### src/rtl/pipeline_hazard_ctrl_pkg.sv
// Shared types and constants for the pipeline hazard sequencer: FSM states,
// per-stage control bundle and the NOP / freeze encodings of that bundle.
package pipe_pkg;

  localparam int REG_AW = 5;

  typedef enum logic [1:0] {
    S_RUN      = 2'd0,
    S_MEM_WAIT = 2'd1,
    S_ERR      = 2'd2
  } state_e;

  // write = {pc, if_id, id_ex, ex_mem, mem_wb}; flush = {if_id, id_ex, ex_mem}
  typedef struct packed {
    logic [4:0] write;
    logic [2:0] flush;
  } ctrl_t;

  localparam logic [31:0] NOP_INSTR   = 32'h0000_0000;
  localparam ctrl_t       CTRL_RUN    = '{write: 5'b11111, flush: 3'b000};
  localparam ctrl_t       CTRL_FREEZE = '{write: 5'b00000, flush: 3'b000};
  localparam ctrl_t       CTRL_BRANCH = '{write: 5'b11111, flush: 3'b111};
  localparam ctrl_t       CTRL_BUBBLE = '{write: 5'b00111, flush: 3'b010};

  // Decode when memory is not holding the pipe: a taken branch squashes the
  // ID instruction, so it outranks the load-use bubble.
  function automatic ctrl_t run_ctrl(input logic branch, input logic lu);
    if (branch)  return CTRL_BRANCH;
    else if (lu) return CTRL_BUBBLE;
    else         return CTRL_RUN;
  endfunction

endpackage

### src/rtl/pipeline_hazard_ctrl_sat_counter.sv
// Saturating up-counter with synchronous reset; clr restarts the count,
// and clr together with inc loads 1 so a fresh sequence can count its first cycle.
module sat_counter #(
  parameter int W = 8
) (
  input  logic         clk,
  input  logic         reset,
  input  logic         clr,
  input  logic         inc,
  output logic [W-1:0] q
);

  // NOTE: sequential state uses non-blocking assignments so every register
  // samples the pre-edge values regardless of block ordering.
  always_ff @(posedge clk) begin
    if (reset)                q <= '0;
    else if (clr)             q <= W'(inc);
    else if (inc && !(&q))    q <= q + W'(1);
  end

endmodule

### src/rtl/pipeline_hazard_ctrl.sv
// Hazard/stall sequencer for a 5-stage pipeline: load-use bubbles, branch
// flushes, data-memory wait freezes with a watchdog, and a stall counter.
module pipeline_hazard_ctrl
  import pipe_pkg::*;
#(
  parameter int REG_AW  = pipe_pkg::REG_AW,
  parameter int TIMEOUT = 64,
  parameter int CNT_W   = 16
) (
  input  logic              clk,
  input  logic              reset,
  input  logic [REG_AW-1:0] id_rs,
  input  logic [REG_AW-1:0] id_rt,
  input  logic              id_uses_rt,
  input  logic [REG_AW-1:0] ex_rt,
  input  logic              ex_mem_read,
  input  logic              mem_branch,
  input  logic              dmem_req,
  input  logic              dmem_ready,
  output logic              pc_write,
  output logic              if_id_write,
  output logic              id_ex_write,
  output logic              ex_mem_write,
  output logic              mem_wb_write,
  output logic              if_id_flush,
  output logic              id_ex_flush,
  output logic              ex_mem_flush,
  output logic              mem_err,
  output logic [CNT_W-1:0]  stall_cnt
);

  localparam int WAIT_W = (TIMEOUT > 2) ? $clog2(TIMEOUT) : 1;

  state_e            state_q, state_d;
  ctrl_t             ctrl;
  logic              mw, lu;
  logic              wait_inc, err_set;
  logic [WAIT_W-1:0] wait_cnt;

  // A dropped request inside MEM_WAIT counts as completion, which is exactly ~mw.
  assign mw = dmem_req & ~dmem_ready;
  assign lu = ex_mem_read && (ex_rt != '0) &&
              ((ex_rt == id_rs) || (id_uses_rt && (ex_rt == id_rt)));

  // NOTE: every always_comb output gets a default first so no path infers a latch.
  always_comb begin
    state_d  = state_q;
    ctrl     = CTRL_RUN;
    wait_inc = 1'b0;
    err_set  = 1'b0;
    unique case (state_q)
      S_RUN: begin
        if (mw) begin
          ctrl     = CTRL_FREEZE;
          wait_inc = 1'b1;
          state_d  = S_MEM_WAIT;
        end else begin
          ctrl = run_ctrl(mem_branch, lu);
        end
      end
      S_MEM_WAIT: begin
        if (mw) begin
          ctrl     = CTRL_FREEZE;
          wait_inc = 1'b1;
          if (wait_cnt == WAIT_W'(TIMEOUT - 1)) begin
            state_d = S_ERR;
            err_set = 1'b1;
          end
        end else begin
          ctrl    = run_ctrl(mem_branch, lu);
          state_d = S_RUN;
        end
      end
      S_ERR:   ctrl = CTRL_FREEZE;
      default: begin
        ctrl    = CTRL_FREEZE;
        state_d = S_RUN;
      end
    endcase
    if (reset) ctrl = CTRL_RUN;
  end

  always_ff @(posedge clk) begin
    if (reset) begin
      state_q <= S_RUN;
      mem_err <= 1'b0;
    end else begin
      state_q <= state_d;
      if (err_set) mem_err <= 1'b1;
    end
  end

  assign {pc_write, if_id_write, id_ex_write, ex_mem_write, mem_wb_write} = ctrl.write;
  assign {if_id_flush, id_ex_flush, ex_mem_flush}                         = ctrl.flush;

  // Wait counter restarts whenever we are outside MEM_WAIT; entering loads 1.
  sat_counter #(.W(WAIT_W)) u_wait_cnt (
    .clk   (clk),
    .reset (reset),
    .clr   (state_q != S_MEM_WAIT),
    .inc   (wait_inc),
    .q     (wait_cnt)
  );

  sat_counter #(.W(CNT_W)) u_stall_cnt (
    .clk   (clk),
    .reset (reset),
    .clr   (1'b0),
    .inc   (~pc_write),
    .q     (stall_cnt)
  );

endmodule

### config.mk
export PLATFORM = ihp-sg13g2
export DESIGN_NAME = pipeline_hazard_ctrl
export DESIGN_NICKNAME = d
export VERILOG_FILES = /design/src/rtl/pipeline_hazard_ctrl_pkg.sv /design/src/rtl/pipeline_hazard_ctrl_sat_counter.sv /design/src/rtl/pipeline_hazard_ctrl.sv
export SDC_FILE = /design/constraint.sdc
export NUM_CORES = 1
export LEC_CHECK = 0
export ABC_CLOCK_PERIOD_IN_PS = 1600
export BUFFER_PORTS_ARGS = -buffer_cell sg13g2_buf_4
export CAP_MARGIN = 20
export CORE_UTILIZATION = 35
export CTS_CLUSTER_SIZE = 4
export DETAILED_ROUTE_END_ITERATION = 7
export PLACE_DENSITY_LB_ADDON = 0.12
export RECOVER_POWER = 50
export SYNTH_ARGS = -nofsm -noshare
export SYNTH_HDL_FRONTEND = slang
export SYNTH_SLANG_ARGS = --single-unit
### constraint.sdc
create_clock -name clk -period 1.6 [get_ports clk]
set_clock_uncertainty 0.15 [all_clocks]
set_input_delay 0.08 -clock clk [delete_from_list [all_inputs] [get_ports clk]]
set_output_delay 0.08 -clock clk [all_outputs]
set_load 0.02 [all_outputs]
==> results of run 1 <==
sequential cells by signal, indices dropped and copies added, names as in the netlist:
register / count
u_wait_cnt.q: 6
mem_err: 1
u_stall_cnt.q: 16
state_q: 2
placed cells by master, fill, tap and decap left out, types with 6 or more instances in the layout:
cell type / n
buf_1: 37
a21oi_1: 10
mux2_1: 7
nor2b_1: 9
and2_1: 6
xor2_1: 10
tiehi: 25
inv_1: 13
nor2_1: 23
dfrbpq_1: 25
nor3_1: 9
and3_1: 7
nand3_1: 10
nand4_1: 7
buf_4: 34
nand2b_1: 6
worst max path at each step:
stage	depth (start not counted)	from	slack [ns]	to
after floorplan	7	u_stall_cnt.q[1]	0.09	u_stall_cnt.q[12]
after global placement	7	u_stall_cnt.q[3]	0.08	u_stall_cnt.q[12]
after detailed placement	7	u_stall_cnt.q[2]	0.03	u_stall_cnt.q[12]
after CTS	7	u_stall_cnt.q[2]	0.005	u_stall_cnt.q[12]
after global routing	7	u_stall_cnt.q[0]	-0.02	u_stall_cnt.q[11]
final	7	u_stall_cnt.q[2]	0.07	u_stall_cnt.q[11]
metrics by stage:
step | cell area (µm²) | total power [W] | setup TNS (ns) | instances
6_report | 3720 | 0.00123 | 0 | 271
2_1_floorplan | 2950 | 0.000920 | 0 | 201
5_1_grt | 3720 | 0.00128 | -0.0573 | 271
3_3_place_gp | 3630 | 0.000975 | 0 | 253
4_1_cts | 3790 | 0.00125 | 0 | 265
3_5_place_dp | 3630 | 0.000975 | 0 | 253
what timing repair did:
action	CTS	global route
gates resized for setup	0	2
endpoints found under the setup margin	0	8
hold endpoints to repair	2	0
setup buffers	0	6
hold buffers	4	0
cell families after synthesis:
group,share of synthesized area
DFF,0.441
AOI/OAI and AO/OA,0.0614
muxes,0.0457
and+or+nand+nor,0.319
xor gates and xnor gates,0.0732
buffers and inverters,0.0575
other,0.00261
cell type report:
cell class / count / area [µm²] / area share
Multi-Input combinational cell: 131 / 1400 / 0.377
Clock inverter: 3 / 16.3 / 0.00438
Tie cell: 25 / 181 / 0.0487
Clock buffer: 5 / 72.6 / 0.0195
Sequential cell: 25 / 1220 / 0.329
Timing Repair Buffer: 72 / 773 / 0.208
Inverter: 10 / 54.4 / 0.0146
worst reg2reg max path, stage delays in order (launching register included):
cell and delay [ns]:
dfrbpq_1 0.19, and4_1 0.19, nand4_1 0.14, or3_1 0.16, o21ai_1 0.14, buf_1 0.10, and4_1 0.18, mux2_1 0.17
cell usage after synthesis:
master / n
a21o_1: 1
a21oi_1: 10
a221oi_1: 2
a22oi_1: 1
and2_1: 6
and3_1: 7
and4_1: 4
buf_1: 6
buf_2: 1
buf_4: 2
buf_8: 1
dfrbpq_1: 25
inv_1: 10
mux2_1: 7
nand2_1: 3
nand2b_1: 7
nand2b_2: 1
nand3_1: 10
nand4_1: 7
nor2_1: 23
nor2b_1: 9
nor3_1: 9
nor3_2: 1
nor4_1: 4
o21ai_1: 3
or3_1: 1
or4_1: 1
tiehi: 1
xnor2_1: 4
xor2_1: 10
routing by layer:
layer | track usage | vias up
Metal5 | 0 | -
Metal4 | 0 | 0
Metal3 | 0.0778 | 10
Metal2 | 0.130 | 608
Metal1 | - | 792
where the power goes:
group	internal, W	total (W)	switching [W]
Sequential	0.000848	0.000850	0.00000234
Clock	0.000121	0.000264	0.000142
Combinational	0.0000599	0.000116	0.0000556
==> impl_metrics.ini, run 1 <==
[outcome]
status = complete, no violations

[drt]
routed-wl-metal3_um = 2310
highest_layer = Metal4
drtIter0Drc = 56
wl_metal4_um = 78
via_per_inst = 5.20
firstDrtPassIters = 4
drt-wirelength-per-cell_um = 20.6
drt-metal2-wl_um = 3180
wl_um = 5580
antenna_left = 0
vias = 1410
drc = 0

[clock_tree]
cts_tree = done
h-tree-depth = 2
clk_latency_ns = 0.20
clock-sinks = 25
cts_buffers = 5
cts_root_buf = buf_4
path_clk_slew_ns = 0.05
clock_path_buffers = 2

[pwr]
ir_drop_mv = 2.27
power.leakage_nw = 263
power_density_nw_per_um2 = 330

[critical_path]
path_common_cell = and4_1
crit_chain = and4_1 -> nand4_1 -> or3_1 -> o21ai_1 -> buf_1 -> and4_1 -> mux2_1
rrSetupSlack_ns = 0.07
ff2ff_path_depth = 7
cpLargestDelayFamily = simple AND/OR/NAND/NOR gates
crit_path_max_fanout = 3
critPathCaptureType = flip-flop
critical-path-slowest-cell = dfrbpq_1
worst-path-buf-inv = 1
max_stage_delay_ns = 0.19
path_class = flip-flop to flip-flop
r2r_start = u_stall_cnt.q[2]
start_kind = flip-flop
critical_path_arrival_ns = 1.47
cp.required_ns = 1.54
r2r_end = u_stall_cnt.q[11]

[timing]
hold_slack_ns = 0.149
period_minus_slack_ns = 1.53
timing.final.crit_share = 0.956
drv_fanout = 0
setup_viol = 0
finalHoldViolations = 0
slew_headroom = 0.921
worst_slack_ns = 0.0700
worst_pin_slew_ns = 0.198
maxSlewViolCount = 0
fmax_ghz = 0.654
grt_setup_unrepaired = true

[layout]
area_delta_synth_final_pct = 34.1
post-route-util = 0.482
drive_above_1_share = 0.148
fillers = 476
diodes = 0
nets = 292

[placed_design]
pre_cts_slack_ns = 0.0264
port_buffers = 46
dpl.hpwl_um = 4440
globalplace.congestion = 0.482

[global_route]
grt_first_pass_wirelength_um = 8710
grtUsageTotal = 0.0503
grt_start_max_net_pins = 9
grt_overflow_total = 0
grt_pass1_vias = 1422
antenna_found_initial = 0

[synthesis]
ys_seq_area_frac = 0.441
yosys.cell_types.count = 30
avgSynthCellArea_um2 = 15.7
syn_area_um2 = 2780
netlist_instances = 177
ys_ff_latch = 25
yosys_warnings = 1
synthTopCellsByArea = dfrbpq_1 44%, nor2_1 6.0%, xor2_1 5.2%
yosys.area.top_type = dfrbpq_1
synth_top_area_share = 0.441

[floorplanning]
n_tap_cell = 0
start_util = 0.360
die_h_um = 124
io_pins = 47
num_rows = 23
dieArea_um2 = 15400
die_width_um = 124
core_area_um2 = 7720

[worst_hold_path]
hold_path_end = u_wait_cnt.q[5]
hold_depth = 2
hold_class = flip-flop to flip-flop
hold_path_startpoint = u_wait_cnt.q[5]

[flow_run]
maxCapViolCount = 0
Note: power is estimated with default switching activity, not from simulation.
==> run 2, diff against run 1 <==
--- a/config.mk
+++ b/config.mk
@@ -8,11 +8,13 @@
 export ABC_CLOCK_PERIOD_IN_PS = 1600
 export BUFFER_PORTS_ARGS = -buffer_cell sg13g2_buf_4
 export CAP_MARGIN = 20
+export CORE_MARGIN = 35
 export CORE_UTILIZATION = 35
 export CTS_CLUSTER_SIZE = 4
 export DETAILED_ROUTE_END_ITERATION = 7
 export PLACE_DENSITY_LB_ADDON = 0.12
 export RECOVER_POWER = 50
+export REMOVE_ABC_BUFFERS = 1
 export SYNTH_ARGS = -nofsm -noshare
 export SYNTH_HDL_FRONTEND = slang
 export SYNTH_SLANG_ARGS = --single-unit
==> run 2 against run 1 <==
Compared with the run above:
- combinational power barely moved
- sequential share of layout area rose by 0.69 points
- setup slack better by 0.042 ns
- count of clock-buffer cells in the layout did not move
- die area grew 64%
- critical path type is now input port to output port
- critical endpoint is now pc_write
==> impl_metrics.ini, run 2 (synthesis gave the netlist of run 1 again) <==
[outcome]
status = complete, no violations

[critical_path]
critical_path_arrival_ns = 1.26
critPathCaptureType = output port
crit_path_max_fanout = 8
cp.required_ns = 1.37
path_class = input port to output port
start_kind = input port

[clock_tree]
h-tree-depth = 2
path_clk_slew_ns = 0.05
clock_path_buffers = 2
clk_latency_ns = 0.20
clock-sinks = 25
cts_tree = done
cts_root_buf = buf_4
cts_buffers = 5

[placed_design]
dp_cells = 253
dpl.hpwl_um = 5210
port_buffers = 46
pre_cts_slack_ns = 0.0218
globalplace.congestion = 0.501

[timing]
drv_fanout = 0
worst_pin_slew_ns = 0.279
slew_headroom = 0.889
timing.final.crit_share = 0.930
grt_setup_unrepaired = false
period_minus_slack_ns = 1.49
finalHoldViolations = 0
worst_slack_ns = 0.112
maxSlewViolCount = 0
setup_viol = 0
fmax_ghz = 0.672

[layout]
seq_area_um2 = 1220
reg.largest.list = u_stall_cnt.q: 16 flops, u_wait_cnt.q: 6 flops, state_q: 2 flops
diodes = 0
drive_above_1_share = 0.128
nets = 287
final_cells = 266
layout_common_cells = 36 x buf_1, 31 x buf_4, 25 x dfrbpq_1, 25 x tiehi, 23 x nor2_1
top_register = u_stall_cnt.q
fillers = 461
largest_register_ffs = 16
area_delta_synth_final_pct = 31.4
multi_input_area_um2 = 1390
layout_commonest_cell = buf_1

[global_route]
grt_start_max_net_pins = 9
grt_pass1_vias = 1375
antenna_found_initial = 0
grt_overflow_total = 0
grtUsageTotal = 0.0325
grt_first_pass_wirelength_um = 9240

[drt]
wl_um = 6050
drc = 0
drtIter0Drc = 44
via_per_inst = 5.09
antenna_left = 0
drt-wirelength-per-cell_um = 22.7
vias = 1355
firstDrtPassIters = 4

[pwr]
power_density_nw_per_um2 = 336
ir_drop_mv = 2.88
total_power_w = 0.00123
power.leakage_nw = 246

[floorplanning]
die_width_um = 159
dieArea_um2 = 25300
start_util = 0.376
die_h_um = 159
n_tap_cell = 0
core_area_um2 = 7380
io_pins = 47
num_rows = 22

[flow_run]
maxCapViolCount = 0

[worst_hold_path]
hold_class = flip-flop to flip-flop
[run 2: area by class of cell]
type | count | share of cell area
multi-input cells | 131 | 0.380
flip-flops and latches | 25 | 0.336
tie cells | 25 | 0.0497
repair buffers | 67 | 0.195
inverters | 10 | 0.0149
clock buffers | 5 | 0.0199
clock inverters | 3 | 0.00448
[run 2: per-layer routing]
| layer | up-vias | GRT usage | routed length, µm |
|---|---|---|---|
| Metal4 | 0 | 0 | 9 |
| Metal1 | 777 | - | - |
| Metal3 | 3 | 0.0493 | 2400 |
| Metal2 | 575 | 0.0844 | 3650 |
| Metal5 | - | 0 | 0 |
[run 2: worst max-delay path, stage by stage]
cell	delay, ns
dlygate4sd3_1	0.36
buf_4	0.08
nand2b_1	0.10
nand2b_1	0.12
inv_1	0.05
o21ai_1	0.06
buf_1	0.19
nand2b_1	0.11
buf_4	0.11
[run 2: worst paths after layout]
check | startpoint | endpoint | slack, ns | cells past startpoint
hold / removal | mem_err | mem_err | 0.13 | 2
setup / recovery | dmem_ready | pc_write | 0.11 | 9
hold reg to reg | mem_err | mem_err | 0.13 | 2
setup reg to reg | u_stall_cnt.q[6] | u_stall_cnt.q[1] | 0.11 | 7
[run 2: through the flow]
| step | utilization | instance area (µm²) | TNS (ns) | hold WS, ns |
|---|---|---|---|---|
| 2_1_floorplan | - | 2850 | -0.105 | -0.0173 |
| 3_3_place_gp | 0.492 | 3630 | 0 | 0.129 |
| 3_5_place_dp | 0.492 | 3630 | 0 | 0.128 |
| 4_1_cts | 0.513 | 3780 | 0 | 0.142 |
| 5_1_grt | 0.494 | 3650 | 0 | 0.153 |
| 6_report | 0.494 | 3650 | 0 | 0.133 |
[run 2: power breakdown]
group / total [W] / switching [W] / internal [W]
combinational: 0.000114 / 0.0000549 / 0.0000589
clock: 0.000263 / 0.000142 / 0.000121
sequential: 0.000850 / 0.00000264 / 0.000848
total: 0.00123 / 0.000199 / 0.00103
[run 2: what timing repair did]
item,4_1_cts,5_1_grt
setup buffers,0,1
hold buffers,4,0
hold endpoints to repair,3,0
endpoints found under the setup margin,0,6
resized for setup,0,0
==> run 3, diff against run 2 <==
--- a/config.mk
+++ b/config.mk
@@ -8,6 +8,7 @@
 export ABC_CLOCK_PERIOD_IN_PS = 1600
 export BUFFER_PORTS_ARGS = -buffer_cell sg13g2_buf_4
 export CAP_MARGIN = 20
+export CORE_ASPECT_RATIO = 0.9
 export CORE_MARGIN = 35
 export CORE_UTILIZATION = 35
 export CTS_CLUSTER_SIZE = 4
==> run 3 against run 2 <==
Compared with the run above:
- count of clock-buffer cells in the layout unchanged
- largest power group unchanged
- critical path type is now flip-flop to flip-flop
- non-clock buffer count is the same
- sequential share of layout area down 0.13 points
- first-iteration DRC count increased by 36%
- total power shrank 0.46%
- setup slack worse by 0.0015 ns
- hold slack got worse by 0.13 ns
- sequential cell count is the same
- combinational power is essentially flat
==> impl_metrics.ini, run 3 (synthesis gave the netlist of run 1 again) <==
[outcome]
status = complete, no violations

[clock_tree]
cts_tree = done
h-tree-depth = 2
clock_path_buffers = 2
cts_buffers = 5
cts_root_buf = buf_4
path_clk_slew_ns = 0.05
clk_latency_ns = 0.19
clock-sinks = 25

[layout]
final_cells = 266
reg.largest.list = u_stall_cnt.q: 16 flops, u_wait_cnt.q: 6 flops, state_q: 2 flops
layout_common_cells = 34 x buf_4, 33 x buf_1, 25 x dfrbpq_1, 25 x tiehi, 23 x nor2_1
drive_above_1_share = 0.143
diodes = 0
stdcell_area_um2 = 3660
nets = 287
area_delta_synth_final_pct = 31.9
largest_register_ffs = 16
top_register = u_stall_cnt.q
layout_commonest_cell = buf_4

[pwr]
ir_drop_mv = 1.80
power_density_nw_per_um2 = 334
total_power_w = 0.00122
power.leakage_nw = 249

[floorplanning]
die_h_um = 155
io_pins = 47
num_rows = 21
die_width_um = 164
start_util = 0.374
n_tap_cell = 0
dieArea_um2 = 25300
core_area_um2 = 7430

[global_route]
grtUsageTotal = 0.0338
grt_pass1_vias = 1427
grt_overflow_total = 0
grt_first_pass_wirelength_um = 9420
antenna_found_initial = 0
grt_start_max_net_pins = 8

[drt]
wl_um = 6100
drt-metal2-wl_um = 3680
drt-wirelength-per-cell_um = 22.9
antenna_left = 0
vias = 1358
firstDrtPassIters = 4
routed-wl-metal3_um = 2390
wl_metal4_um = 23
drtIter0Drc = 60
via_per_inst = 5.11
drc = 0

[timing]
maxSlewViolCount = 0
fmax_ghz = 0.672
finalHoldViolations = 0
timing.final.crit_share = 0.931
grt_setup_unrepaired = false
hold_slack_ns = 0.00747
setup_viol = 0
worst_pin_slew_ns = 0.213
slew_headroom = 0.915
worst_slack_ns = 0.111
drv_fanout = 0
period_minus_slack_ns = 1.49

[placed_design]
dp_cells = 253
postPlaceCellArea_um2 = 3630
dpl.hpwl_um = 5210
globalplace.congestion = 0.490
pre_cts_slack_ns = -0.0112
port_buffers = 46

[critical_path]
critical_path_arrival_ns = 1.42
crit_path_max_fanout = 5
critPathCaptureType = flip-flop
critPathLaunch = u_stall_cnt.q[3]
r2r_start = u_stall_cnt.q[3]
path_class = flip-flop to flip-flop
cp.required_ns = 1.53
start_kind = flip-flop

[flow_run]
maxCapViolCount = 0

[worst_hold_path]
hold_class = input port to flip-flop
hold_path_startpoint = reset
run 3: changes by cell type in the layout (fill, tap and decap cells not counted), sizes merged:
cell,change
buf,+1
dlygate4sd3,-1
run 3: cell type report:
class	instances	area, µm²
inverter	10	54.4
fill	461	3770
clock inverter	3	16.3
tie	25	181
clock buffer	5	72.6
timing repair buffer	67	728
sequential	25	1220
multi-input combinational	131	1390
run 3: path summary, 6_finish.rpt:
kind                            cells after the start  slack, ns                end
worst max-delay path                                7       0.11  u_stall_cnt.q[11]
worst max register to register                      7       0.11  u_stall_cnt.q[11]
worst min-delay path                                3      0.007   u_stall_cnt.q[5]
worst min register to register                      2       0.13            mem_err
run 3: per-stage QoR:
stage	TNS (ns)	utilization
2_1_floorplan	-0.105	-
3_3_place_gp	0	0.489
6_report	0	0.493
4_1_cts	0	0.509
5_1_grt	0	0.493
3_5_place_dp	-0.0178	0.489
run 3: timing repair:
| action | 4_1_cts | 5_1_grt |
|---|---|---|
| endpoints found under the setup margin | 3 | 3 |
| pin swaps | 1 | 1 |
| setup buffers | 2 | 0 |
| endpoints found under the hold margin | 2 | 0 |
| resized for setup | 0 | 1 |
| hold buffers | 3 | 0 |
run 3: routing by layer:
layer,track usage,part of all wire,vias to the layer above
Metal5,0,0,-
Metal4,0,0.0038,0
Metal3,0.0509,0.39,6
Metal2,0.0877,0.60,573
Metal1,-,-,779
run 3: worst max-delay path: stages, from the launching register on:
cell,delay [ns]
dfrbpq_1,0.21
and4_1,0.19
nand4_1,0.11
or3_1,0.15
o21ai_1,0.10
buf_2,0.12
and4_1,0.18
mux2_1,0.16
run 3: power by group:
group | internal (W) | switching (W)
combinational | 0.0000600 | 0.0000551
clock | 0.000121 | 0.000135
sequential | 0.000848 | 0.00000223
total | 0.00103 | 0.000192
